### src/rtl/sw_seg_scan.sv
// Four-digit multiplexed 7-segment scan driver. The digit values are captured once per frame,
// each digit slot starts with a dead-time blank, and leading zeros can optionally be hidden.
module sw_seg_scan #(
    parameter int SCAN_DIV  = 100000,
    parameter int BLANK_CYC = 16
) (
    input  logic        CLK,
    input  logic        RESET,
    input  logic        EN,
    input  logic [15:0] DIGITS,
    input  logic [3:0]  DP,
    input  logic        LZ_SUPPRESS,
    output logic [11:0] SEG,
    output logic        FRAME
);

    localparam int CW = (SCAN_DIV > 1) ? $clog2(SCAN_DIV) : 1;
    localparam logic [CW-1:0] CNT_LAST  = CW'(SCAN_DIV - 1);
    localparam logic [CW-1:0] CNT_BLANK = CW'(BLANK_CYC);

    logic [CW-1:0] cnt_q, cnt_d;
    logic [1:0]    idx_q, idx_d;
    logic [15:0]   dsnap_q, dsnap_d;
    logic [3:0]    dpsnap_q, dpsnap_d;
    logic [11:0]   seg_q, seg_d;
    logic          frame_q, frame_d;

    logic [3:0]    zero_above;
    logic [3:0]    cur_digit;
    logic          suppress;

    // zero_above[i] is set when snapshot digits i..3 are all zero.
    genvar gi;
    generate
        for (gi = 0; gi < 4; gi++) begin : g_lz
            assign zero_above[gi] = (dsnap_q[15:4*gi] == '0);
        end
    endgenerate

    function automatic logic [6:0] decode(input logic [3:0] v);
        logic [6:0] r;
        case (v)
            4'h0: r = 7'h40;
            4'h1: r = 7'h79;
            4'h2: r = 7'h24;
            4'h3: r = 7'h30;
            4'h4: r = 7'h19;
            4'h5: r = 7'h12;
            4'h6: r = 7'h02;
            4'h7: r = 7'h78;
            4'h8: r = 7'h00;
            4'h9: r = 7'h10;
            4'hA: r = 7'h08;
            4'hB: r = 7'h03;
            4'hC: r = 7'h46;
            4'hD: r = 7'h21;
            4'hE: r = 7'h06;
            default: r = 7'h0E;
        endcase
        return r;
    endfunction

    assign cur_digit = dsnap_q[{idx_q, 2'b00} +: 4];
    assign suppress  = LZ_SUPPRESS && (idx_q != 2'd0) && zero_above[idx_q];

    always_comb begin
        cnt_d    = cnt_q;
        idx_d    = idx_q;
        dsnap_d  = dsnap_q;
        dpsnap_d = dpsnap_q;
        seg_d    = 12'hFFF;
        frame_d  = 1'b0;
        if (EN) begin
            if (cnt_q == '0 && idx_q == 2'd3) begin
                dsnap_d  = DIGITS;
                dpsnap_d = DP;
                frame_d  = 1'b1;
            end
            if (cnt_q == CNT_LAST) begin
                cnt_d = '0;
                idx_d = idx_q - 2'd1;
            end else begin
                cnt_d = cnt_q + 1'b1;
            end
            // Outputs follow the pre-edge slot state, so the snapshot cycle is always blank.
            if (cnt_q >= CNT_BLANK && !suppress) begin
                seg_d = {~(4'b0001 << idx_q), ~dpsnap_q[idx_q], decode(cur_digit)};
            end
        end else begin
            cnt_d = '0;
            idx_d = 2'd3;
        end
    end

    always_ff @(posedge CLK) begin
        if (RESET) begin
            cnt_q    <= '0;
            idx_q    <= 2'd3;
            dsnap_q  <= 16'h0000;
            dpsnap_q <= 4'h0;
            seg_q    <= 12'hFFF;
            frame_q  <= 1'b0;
        end else begin
            cnt_q    <= cnt_d;
            idx_q    <= idx_d;
            dsnap_q  <= dsnap_d;
            dpsnap_q <= dpsnap_d;
            seg_q    <= seg_d;
            frame_q  <= frame_d;
        end
    end

    assign SEG   = seg_q;
    assign FRAME = frame_q;

endmodule

### config.mk
export PLATFORM = asap7
export DESIGN_NAME = sw_seg_scan
export DESIGN_NICKNAME = d
export VERILOG_FILES = /design/src/rtl/sw_seg_scan.sv
export SDC_FILE = /design/constraint.sdc
export NUM_CORES = 1
export LEC_CHECK = 0
export ABC_CLOCK_PERIOD_IN_PS = 440
export BUFFER_PORTS_ARGS = -buffer_cell BUFx2_ASAP7_75t_R
export CAP_MARGIN = 20
export CORE_MARGIN = 2.5
export CORE_UTILIZATION = 40
export CORNER = WC
export DETAILED_ROUTE_END_ITERATION = 10
export HOLD_SLACK_MARGIN = 6.0
export PLACE_DENSITY = 0.73
export SYNTH_ARGS = -nofsm -noshare
export SYNTH_HDL_FRONTEND = slang
export SYNTH_SLANG_ARGS = --single-unit
### constraint.sdc
# times in ps, capacitances in fF
create_clock -name CLK -period 440 [get_ports CLK]
set_input_delay 22 -clock CLK [delete_from_list [all_inputs] [get_ports CLK]]
set_output_delay 22 -clock CLK [all_outputs]
set_load 2 [all_outputs]
==> summary.md, run 1 <==
| Metric | Value |
|---|---|
| DP Cell Count | 396 |
| Synth top area share | 0.385 |
| Post-synth cell types | 31 |
| Min cycle time layout | 423 ps |
| Max-Slew Margin vs Limit | 0.510 |
| R2R Path End | cnt_q[12]$_SDFF_PP0_ |
| Yosys Warn Count | 1 |
| Critical path startpoint category | flip-flop |
| # setup viols final | 0 |
| Final Max Slew Viols | 0 |
| CTS sink cnt | 52 |
| Die W | 14.9 µm |
| Avg Cell Area, Syn | 0.129 µm² |
| I/O Pins | 37 |
| Routed M2 length | 292 µm |
| Finished Layout Cells | 449 |
| DR WL M3 | 319 µm |
| Final ANT Viol Nets | 0 |
| Grt ovf | 0 |
| CTS buffer count | 5 |
| WS Path Type | flip-flop to flip-flop |
| Max-Cap Viols | 0 |
| Final nets | 401 |
| Outcome | finished clean |
| Clock transition at path regs | 68 ps |
| Largest net degree at the start of global routing | 23 |
| First-pass iteration count of the detailed router | 3 |
| Final hold violation count | 0 |
| Initial Util | 0.410 |
| DRT Wirelength | 699 µm |
| RePlAce Congestion | 0.546 |
| Clock latency at the later pin of the worst-skew pair | 84 ps |
| Setup crit end kind | flip-flop |
| Async set or reset register ratio after synthesis | 0 |
| Flop2flop setup slack | 17 ps |
| RSZ-0062 raised after global routing | no |
| Global-route wire length before repair | 1150 µm |
| Seq cells post-synth | 52 |
| Detail Route M4 WL | 65 µm |
| Max H-tree Level | 2 |
| Crit-path max FO | 4 |
| Seq/Total Area, Yosys | 0.385 |
| CTS tree | built |
| Hold path endpoint | idx_q[0]$_SDFFE_PP1P_ |
| Inserted Diodes | 0 |
| Buffers on Ports | 36 |
| Clock Skew | 8.91 ps |
| Main synth FF type | DFFHQNx1 |
| Gr usage total | 0.0371 |
| Dpl ws | 15.6 ps |
| Most frequent cells in the layout | BUFx2 (102), DFFHQNx1 (52), INVx1 (36), OA211x2 (27), AO21x1 (24) |
| Most common cell after layout, fill and taps aside | BUFx2 |
| Slew @ Worst Pin | 157 ps |
| Hold Path Class | input port to flip-flop |
| Number of global-route vias before repair | 2538 |
| Setup ws final | 17.3 ps |
| Crit path DAT | 487 ps |
| DIE AREA | 223 µm² |
| FF-to-FF path depth | 6 |
| Leak | 584 nW |
| PwrDens | 4260 nW/µm² |
| Overall Power | 0.200 mW |
| FF-to-FF Start | cnt_q[4]$_SDFF_PP0_ |
| Post-Synthesis Cells | 306 |
| Clock buffer depth | 2 |
| Root buf cell | BUFx2 |
| Rows | 36 |
| CORE AREA | 96.1 µm² |
| Most area-consuming cells after synthesis | DFFHQNx1 (38%), OA211x2 (8.0%), BUFx2 (6.5%) |
| WL per Instance | 1.56 µm |
| DR vias | 2781 |
| Hold Path Cell Cnt | 4 |
| Initial DRC Count | 67 |
| Worst path required time | 505 ps |
| Period utilisation layout | 0.961 |
| Max rail drop VDD | 1.59 mV |
| Share of cells above drive strength 1 | 0.491 |
| Post-Syn Area | 39.4 µm² |
| Fmax | 2370 MHz |
| Vias/cell | 6.19 |
| Hold path start | EN |
| Area Overhead vs Synth | 19.2% |
| Die height | 14.9 µm |
| DRC | 0 |
| Post-DP HPWL | 526 µm |
| Post-synth net total | 330 |
| Synth area leader | DFFHQNx1 |
-- worst max-delay path, cell delays in order, from the launching register on --
cell and delay [ps]:
DFFHQNx1 93, OR5x1 81, OR4x1 73, BUFx3 38
OR2x2 41, XOR2x2 50, AND2x2 28
-- layer usage --
metal / vias up / share of wire / GRT usage
M7: - / 0 / 0
M6: 0 / 0 / 0
M5: 0 / 0.030 / 0.0108
M4: 20 / 0.093 / 0.0167
M3: 121 / 0.46 / 0.0707
M2: 1459 / 0.42 / 0.0820
M1: 1181 / - / -
-- sequential cells by signal, summed over array words and instances (netlist names) --
| name | flops |
|---|---|
| idx_q | 2 |
| FRAME | 1 |
| cnt_q | 17 |
| SEG | 12 |
| dpsnap_q | 4 |
| dsnap_q | 16 |
-- cell families (layout without fill, tap and decap cells) --
| group | after synthesis | in the layout | share of synthesized area |
|---|---|---|---|
| DFF | 52 | 52 | 0.385 |
| AOI/OAI and AO/OA | 78 | 78 | 0.255 |
| and+or+nand+nor | 96 | 96 | 0.222 |
| xor gates and xnor gates | 7 | 7 | 0.0285 |
| adders and majority gates | 1 | 1 | 0.00333 |
| buffers and inverters | 72 | 143 | 0.107 |
-- synthesized netlist by cell type (2+ instances only) --
| master | count |
|---|---|
| AND2x2 | 15 |
| AND3x1 | 17 |
| AND4x1 | 9 |
| AO211x2 | 7 |
| AO21x1 | 24 |
| AO221x1 | 5 |
| AO31x2 | 3 |
| AOI211x1 | 4 |
| BUFx2 | 35 |
| DFFHQNx1 | 52 |
| INVx1 | 36 |
| NAND2x1 | 21 |
| NOR2x1 | 6 |
| OA211x2 | 27 |
| OAI21x1 | 3 |
| OR2x2 | 11 |
| OR3x1 | 9 |
| OR4x1 | 3 |
| OR5x1 | 2 |
| XNOR2x2 | 3 |
| XOR2x2 | 4 |
-- per-stage QoR --
step	setup TNS [ps]	utilization	hold WS (ps)	instance area (µm²)
6_report	0	0.489	10.5	47.0
4_1_cts	0	0.485	6.65	46.6
3_5_place_dp	0	0.447	78.1	42.9
3_3_place_gp	0	0.447	77.9	42.9
2_1_floorplan	-28.7	-	46.6	39.4
5_1_grt	0	0.489	7.38	47.0
-- how the worst max path moves through the flow --
stage,from,end,slack [ps],cells after the start
after floorplan,cnt_q[0]$_SDFF_PP0_,cnt_q[14]$_SDFF_PP0_,-22,6
after global placement,cnt_q[4]$_SDFF_PP0_,cnt_q[14]$_SDFF_PP0_,15,5
after detailed placement,cnt_q[4]$_SDFF_PP0_,cnt_q[14]$_SDFF_PP0_,16,5
after CTS,cnt_q[4]$_SDFF_PP0_,cnt_q[14]$_SDFF_PP0_,4,5
after global routing,idx_q[0]$_SDFFE_PP1P_,SEG[1]$_SDFF_PP1_,1,6
final,cnt_q[4]$_SDFF_PP0_,cnt_q[12]$_SDFF_PP0_,17,6
-- power by group --
| part | total [mW] | internal, mW | switching [mW] |
|---|---|---|---|
| logic | 0.0350 | 0.0202 | 0.0144 |
| clock network | 0.0478 | 0.0156 | 0.0322 |
| registers | 0.117 | 0.114 | 0.00287 |
| total | 0.200 | 0.150 | 0.0495 |
-- what timing repair did --
action	in CTS	in global routing
resized for setup	0	2
setup endpoints to repair	0	22
hold buffers	43	0
hold endpoints to repair	24	0
setup buffers	0	3
-- final cells by class --
type / count / area, µm²
Inverter: 36 / 1.57
Timing Repair Buffer: 100 / 7.39
Multi-Input combinational cell: 182 / 20.1
Sequential cell: 52 / 15.2
Fill cell: 464 / 49.1
Clock buffer: 7 / 0.598
Tap cell: 72 / 2.10
Note: power is estimated with default switching activity, not from simulation.
==> run 2, diff against run 1 <==
- CORE_ASPECT_RATIO: unset -> 1.1
==> run 2 against run 1 <==
  * Setup slack worse by 17 ps
  * Highest routed layer unchanged
  * Critical path depth is 1 lower
  * Count of clock-buffer cells in the layout is 2 lower
  * Register-to-register slack worse by 17 ps
  * Largest power group unchanged
  * Global-route usage is 0.16 points higher
==> summary.md, run 2 (synthesis gave the netlist of run 1 again) <==
| Metric | Value |
|---|---|
| Setup ws final | 0.556 ps (was 17.3 ps) |
| Max incr delay on CP | 98 ps (was 93 ps) |
| WL per Instance | 1.58 µm (was 1.56 µm) |
| Worst Setup SP | cnt_q[4]$_SDFF_PP0_ (unchanged) |
| Clock latency at the later pin of the worst-skew pair | 93 ps (was 84 ps) |
| Sequential cell area | 15.2 µm² (unchanged) |
| Multi-input logic area | 20.3 µm² (was 20.1 µm²) |
| Period utilisation layout | 0.999 (was 0.961) |
| Cell Int Power | 0.149 mW (was 0.150 mW) |
| Max FFs per register | 17 (unchanged) |
| Most used cell, CP | OR4x1 |
| Gr usage total | 0.0387 (was 0.0371) |
| Initial DRC Count | 99 (was 67) |
| DP Cell Count | 399 (was 396) |
| Final TNS setup | 0 ps (unchanged) |
| Clk network pwr share | 0.256 (was 0.239) |
| RePlAce Congestion | 0.542 (was 0.546) |
| DIE AREA | 223 µm² (about the same) |
| CTS buffer count | 5 (unchanged) |
| Final hold violation count | 0 (unchanged) |
| Buffers on Ports | 36 (unchanged) |
| Final Util | 0.505 (was 0.489) |
| Switching Power | 0.0562 mW (was 0.0495 mW) |
| Critical path startpoint category | flip-flop (unchanged) |
| Crit path DAT | 510 ps (was 487 ps) |
| Final ANT Viol Nets | 0 (unchanged) |
| Leak | 584 nW (about the same) |
| Most common cell after layout, fill and taps aside | BUFx2 (unchanged) |
| Grt ovf | 0 (unchanged) |
| Crit-path max FO | 5 (was 4) |
| Global-route wire length before repair | 1180 µm (was 1150 µm) |
| Max-Slew Margin vs Limit | 0.630 (was 0.510) |
| FF-to-FF Start | cnt_q[4]$_SDFF_PP0_ (unchanged) |
| Finished Layout Cells | 452 (was 449) |
| Most frequent cells in the layout | BUFx2 (104), DFFHQNx1 (52), INVx1 (36), OA211x2 (27), AO21x1 (24) (was BUFx2 (102), DFFHQNx1 (52), INVx1 (36), OA211x2 (27), AO21x1 (24)) |
| Max-Cap Viols | 0 (unchanged) |
| Clock transition at path regs | 86 ps (was 68 ps) |
| Final Max Slew Viols | 0 (unchanged) |
| CP delay by family, top | simple AND/OR/NAND/NOR gates (unchanged) |
| Overall Power | 0.205 mW (was 0.200 mW) |
| Max rail drop VDD | 1.40 mV (was 1.59 mV) |
| CP Buf/Inv Count | 0 (was 1) |
| Initial Util | 0.420 (was 0.410) |
| Sw Ratio | 0.274 (was 0.247) |
| First-pass iteration count of the detailed router | 4 (was 3) |
| Rows | 37 (was 36) |
| Worst path required time | 511 ps (was 505 ps) |
| Inserted Diodes | 0 (unchanged) |
| Reg power frac | 0.572 (was 0.586) |
| Placed cell area | 43.0 µm² (was 42.9 µm²) |
| I/O Pins | 37 (unchanged) |
| Max H-tree Level | 2 (unchanged) |
| Combinational power share | 0.172 (was 0.175) |
| WS Path Type | flip-flop to flip-flop (unchanged) |
| Crit path cell chain | OR5x1 -> OR4x1 -> OR4x1 -> XOR2x2 -> AND2x4 (was OR5x1 -> OR4x1 -> BUFx3 -> OR2x2 -> XOR2x2 -> AND2x2) |
| Setup crit end kind | flip-flop (unchanged) |
| Number of fill cells | 478 (was 464) |
| Min cycle time layout | 439 ps (was 423 ps) |
| # setup viols final | 0 (unchanged) |
| Most flops, register | cnt_q (unchanged) |
| CTS tree | built (unchanged) |
| Clock Skew | 13.4 ps (was 8.91 ps) |
| CORE AREA | 93.9 µm² (was 96.1 µm²) |
| Vias/cell | 6.14 (was 6.19) |
| Hold path start | DIGITS[3] (was EN) |
| Fmax | 2280 MHz (was 2370 MHz) |
| Clock buffer depth | 2 (unchanged) |
| Worst-case hold slack | 14.6 ps (was 10.5 ps) |
| Slowest CP cell | DFFHQNx1 (unchanged) |
| Postcts setup bufs | 0 (unchanged) |
| Dpl ws | 17.4 ps (was 15.6 ps) |
| DRC | 0 (unchanged) |
| Share of cells above drive strength 1 | 0.497 (was 0.491) |
| DRT Wirelength | 712 µm (was 699 µm) |
| Post-route cell area | 47.4 µm² (was 47.0 µm²) |
| Root buf cell | BUFx2 (unchanged) |
| Post-DP HPWL | 552 µm (was 526 µm) |
| Hold Path Class | input port to flip-flop (unchanged) |
| Die height | 15.4 µm (was 14.9 µm) |
| Outcome | finished clean (unchanged) |
| RSZ-0062 raised after global routing | yes (was no) |
| Number of global-route vias before repair | 2606 (was 2538) |
| Area Overhead vs Synth | 20.2% (was 19.2%) |
| Final nets | 401 (unchanged) |
| PwrDens | 4340 nW/µm² (was 4260 nW/µm²) |
| Slew @ Worst Pin | 118 ps (was 157 ps) |
| Die W | 14.5 µm (was 14.9 µm) |
| Largest net degree at the start of global routing | 23 (unchanged) |
| DR vias | 2777 (was 2781) |
| CTS sink cnt | 52 (unchanged) |
-- run 2: cell type report --
type,instances,area share
inverters,36,0.0333
clock inverters,3,0.0111
multi-input cells,182,0.428
well taps,74,0.0456
repair buffers,100,0.154
flip-flops and latches,52,0.320
clock buffers,5,0.00770
-- run 2: worst reg2reg max path: stages, from the launching register on --
cell and delay [ps]:
DFFHQNx1 98, OR5x1 84, OR4x1 79, OR4x1 74, XOR2x2 59, AND2x4 26
-- run 2: worst paths after layout --
| path | end | slack, ps | cells past startpoint |
|---|---|---|---|
| worst max register to register | cnt_q[14]$_SDFF_PP0_ | 0.6 | 5 |
| worst min-delay path | dsnap_q[3]$_SDFFE_PP0P_ | 15 | 4 |
| worst max-delay path | cnt_q[14]$_SDFF_PP0_ | 0.6 | 5 |
| worst min register to register | cnt_q[6]$_SDFF_PP0_ | 100 | 2 |
-- run 2: per-layer routing --
layer / vias up / global-route usage / part of all wire / wire (µm)
M7: - / 0 / 0 / 0
M6: 0 / 0 / 0 / 0
M5: 0 / 0.0164 / 0.048 / 34
M4: 27 / 0.0121 / 0.060 / 43
M3: 111 / 0.0785 / 0.50 / 358
M2: 1457 / 0.0808 / 0.39 / 275
M1: 1182 / - / - / -
-- run 2: repair_timing --
action | CTS | global route
hold buffers | 43 | 2
hold endpoints to repair | 24 | 2
resized for setup | 0 | 4
setup endpoints to repair | 0 | 15
-- run 2: power groups by stage --
| stage | clock, mW | sequential, mW | combinational, mW |
|---|---|---|---|
| after CTS | 0.0538 | 0.117 | 0.0346 |
| final | 0.0527 | 0.117 | 0.0353 |
| after global placement | 0 | 0.122 | 0.0292 |
| after global routing | 0.0573 | 0.118 | 0.0371 |
| after floorplan | 0 | 0.121 | 0.0280 |
| after detailed placement | 0 | 0.122 | 0.0295 |
==> run 3, diff against run 2 <==
- CORE_MARGIN: 2.5 -> 2
==> run 3 against run 2 <==
  * Sequential power hardly changed
  * Sequential share of layout area is 0.23 points higher
  * Critical path depth stayed put
  * Highest routed layer unchanged
==> summary.md, run 3 (synthesis gave the netlist of run 1 again) <==
| Metric | Value |
|---|---|
| Outcome | finished clean (unchanged) |
| Crit path cell chain | OR5x1 -> OR4x1 -> OR4x1 -> XOR2x2 -> AND2x4 (unchanged) |
| Root buf cell | BUFx2 (unchanged) |
| Overall Power | 0.199 mW (was 0.205 mW) |
| CTS tree | built (unchanged) |
| Critical path startpoint category | flip-flop (unchanged) |
| Combinational power share | 0.175 (was 0.172) |
| Buffers on Ports | 36 (unchanged) |
| DRC | 0 (unchanged) |
| CTS buffer count | 5 (unchanged) |
| Hold Path Class | input port to flip-flop (unchanged) |
| Number of fill cells | 499 (was 478) |
| WS Path Type | flip-flop to flip-flop (unchanged) |
| Cell Int Power | 0.146 mW (was 0.149 mW) |
| Min cycle time layout | 428 ps (was 439 ps) |
| DIE AREA | 194 µm² (was 223 µm²) |
| Grt ovf | 0 (unchanged) |
| Slowest CP cell | DFFHQNx1 (unchanged) |
| Worst-case hold slack | 20.2 ps (was 14.6 ps) |
| Final TNS setup | 0 ps (unchanged) |
| Switching Power | 0.0519 mW (was 0.0562 mW) |
| Reg power frac | 0.590 (was 0.572) |
| I/O Pins | 37 (unchanged) |
| Sequential cell area | 15.2 µm² (unchanged) |
| Sw Ratio | 0.261 (was 0.274) |
| First-pass iteration count of the detailed router | 4 (unchanged) |
| Clock latency at the later pin of the worst-skew pair | 90 ps (was 93 ps) |
| Inserted Diodes | 0 (unchanged) |
| Max FFs per register | 17 (unchanged) |
| Clock transition at path regs | 75 ps (was 86 ps) |
| Crit path DAT | 498 ps (was 510 ps) |
| Max rail drop VDD | 1.38 mV (was 1.40 mV) |
| Most frequent cells in the layout | BUFx2 (104), DFFHQNx1 (52), INVx1 (36), OA211x2 (27), AO21x1 (24) (unchanged) |
| Die W | 13.5 µm (was 14.5 µm) |
| Initial Util | 0.420 (unchanged) |
| Global-route wire length before repair | 1160 µm (was 1180 µm) |
| RePlAce Congestion | 0.540 (was 0.542) |
| Initial DRC Count | 78 (was 99) |
| Final ANT Viol Nets | 0 (unchanged) |
| Most flops, register | cnt_q (unchanged) |
| # setup viols final | 0 (unchanged) |
| Most common cell after layout, fill and taps aside | BUFx2 (unchanged) |
| CTS sink cnt | 52 (unchanged) |
| Gr usage total | 0.0436 (was 0.0387) |
| Multi-input logic area | 20.1 µm² (was 20.3 µm²) |
| Setup crit end kind | flip-flop (unchanged) |
| Clock Skew | 11.7 ps (was 13.4 ps) |
| Period utilisation layout | 0.972 (was 0.999) |
| DRT Wirelength | 678 µm (was 712 µm) |
| Final nets | 402 (was 401) |
| Max incr delay on CP | 96 ps (was 98 ps) |
| Die height | 14.4 µm (was 15.4 µm) |
| Final Max Slew Viols | 0 (unchanged) |
| Max H-tree Level | 2 (unchanged) |
| Max-Slew Margin vs Limit | 0.500 (was 0.630) |
| Max-Cap Viols | 0 (unchanged) |
| Final hold violation count | 0 (unchanged) |
| Leak | 584 nW (about the same) |
| Worst path required time | 510 ps (was 511 ps) |
| PwrDens | 4220 nW/µm² (was 4340 nW/µm²) |
| DR vias | 2709 (was 2777) |
| Number of global-route vias before repair | 2624 (was 2606) |
| WL per Instance | 1.50 µm (was 1.58 µm) |
| Area Overhead vs Synth | 19.3% (was 20.2%) |
| Clk network pwr share | 0.235 (was 0.256) |
| Clock buffer depth | 2 (unchanged) |
| Share of cells above drive strength 1 | 0.491 (was 0.497) |
| Post-DP HPWL | 535 µm (was 552 µm) |
| Crit-path max FO | 4 (was 5) |
| Fmax | 2340 MHz (was 2280 MHz) |
| Rows | 37 (unchanged) |
| Largest net degree at the start of global routing | 23 (unchanged) |
| Most used cell, CP | OR4x1 (unchanged) |
| Slew @ Worst Pin | 160 ps (was 118 ps) |
| Vias/cell | 5.98 (was 6.14) |
| CORE AREA | 93.9 µm² (unchanged) |
## run 3: cell count changes in the layout (fill, tap and decap cells not counted)
cell          delta
INVx3            +3
INVx5            -2
NOR2x1           +2
NOR2x2           -2
BUFx6f           +1
CKINVDCx5p33     -1
NAND2x1          +1
NAND2x2          -1
## run 3: worst max-delay path, delay by kind of cell, from the launching register on
family           cells  cell delay, ps
XOR/XNOR             1              58
AND/OR/NAND/NOR      4             256
flip-flops           1              96
## run 3: per-stage QoR
step / instance area [µm²] / std cells / utilization / setup WS (ps)
final: 47.0 / 453 / 0.501 / 12.2
after global routing: 47.0 / 453 / 0.501 / -0.984
after global placement: 43.0 / 399 / 0.458 / 14.4
after detailed placement: 43.0 / 399 / 0.458 / 12.9
after CTS: 46.8 / 450 / 0.498 / 1.38
after floorplan: 39.4 / 306 / - / -21.7
## run 3: final timing paths
kind | cells past startpoint | slack [ps] | endpoint | start
setup / recovery | 5 | 12 | cnt_q[14]$_SDFF_PP0_ | cnt_q[3]$_SDFF_PP0_
hold / removal | 4 | 20 | dsnap_q[5]$_SDFFE_PP0P_ | DIGITS[5]
setup reg to reg | 5 | 12 | cnt_q[14]$_SDFF_PP0_ | cnt_q[3]$_SDFF_PP0_
hold reg to reg | 2 | 101 | cnt_q[6]$_SDFF_PP0_ | cnt_q[6]$_SDFF_PP0_
## run 3: power groups by stage
stage | Clock [mW] | Combinational [mW] | Sequential, mW
after global routing | 0.0502 | 0.0368 | 0.118
final | 0.0466 | 0.0348 | 0.117
after floorplan | 0 | 0.0280 | 0.121
after global placement | 0 | 0.0295 | 0.122
after detailed placement | 0 | 0.0298 | 0.122
after CTS | 0.0472 | 0.0349 | 0.117
## run 3: what timing repair did
item / 4_1_cts / 5_1_grt
endpoints found under the setup margin: 1 / 1
gates cloned: 0 / 0
hold buffers: 43 / 0
pin swaps: 0 / 2
hold endpoints to repair: 24 / 0
setup buffers: 0 / 3
resized for setup: 1 / 0
## run 3: final cells by class
cell class | count | area share
Clock buffer | 5 | 0.00775
Clock inverter | 3 | 0.00465
Inverter | 36 | 0.0335
Multi-Input combinational cell | 182 | 0.427
Sequential cell | 52 | 0.322
Tap cell | 74 | 0.0459
Timing Repair Buffer | 101 | 0.158
## run 3: routing by layer
metal,up-vias,part of all wire,wire (µm),track usage
M1,1184,-,-,-
M2,1383,0.37,252,0.0911
M3,114,0.51,344,0.0893
M4,28,0.069,47,0.0133
M5,0,0.050,34,0.0183
M6,0,0,0,0
M7,-,0,0,0
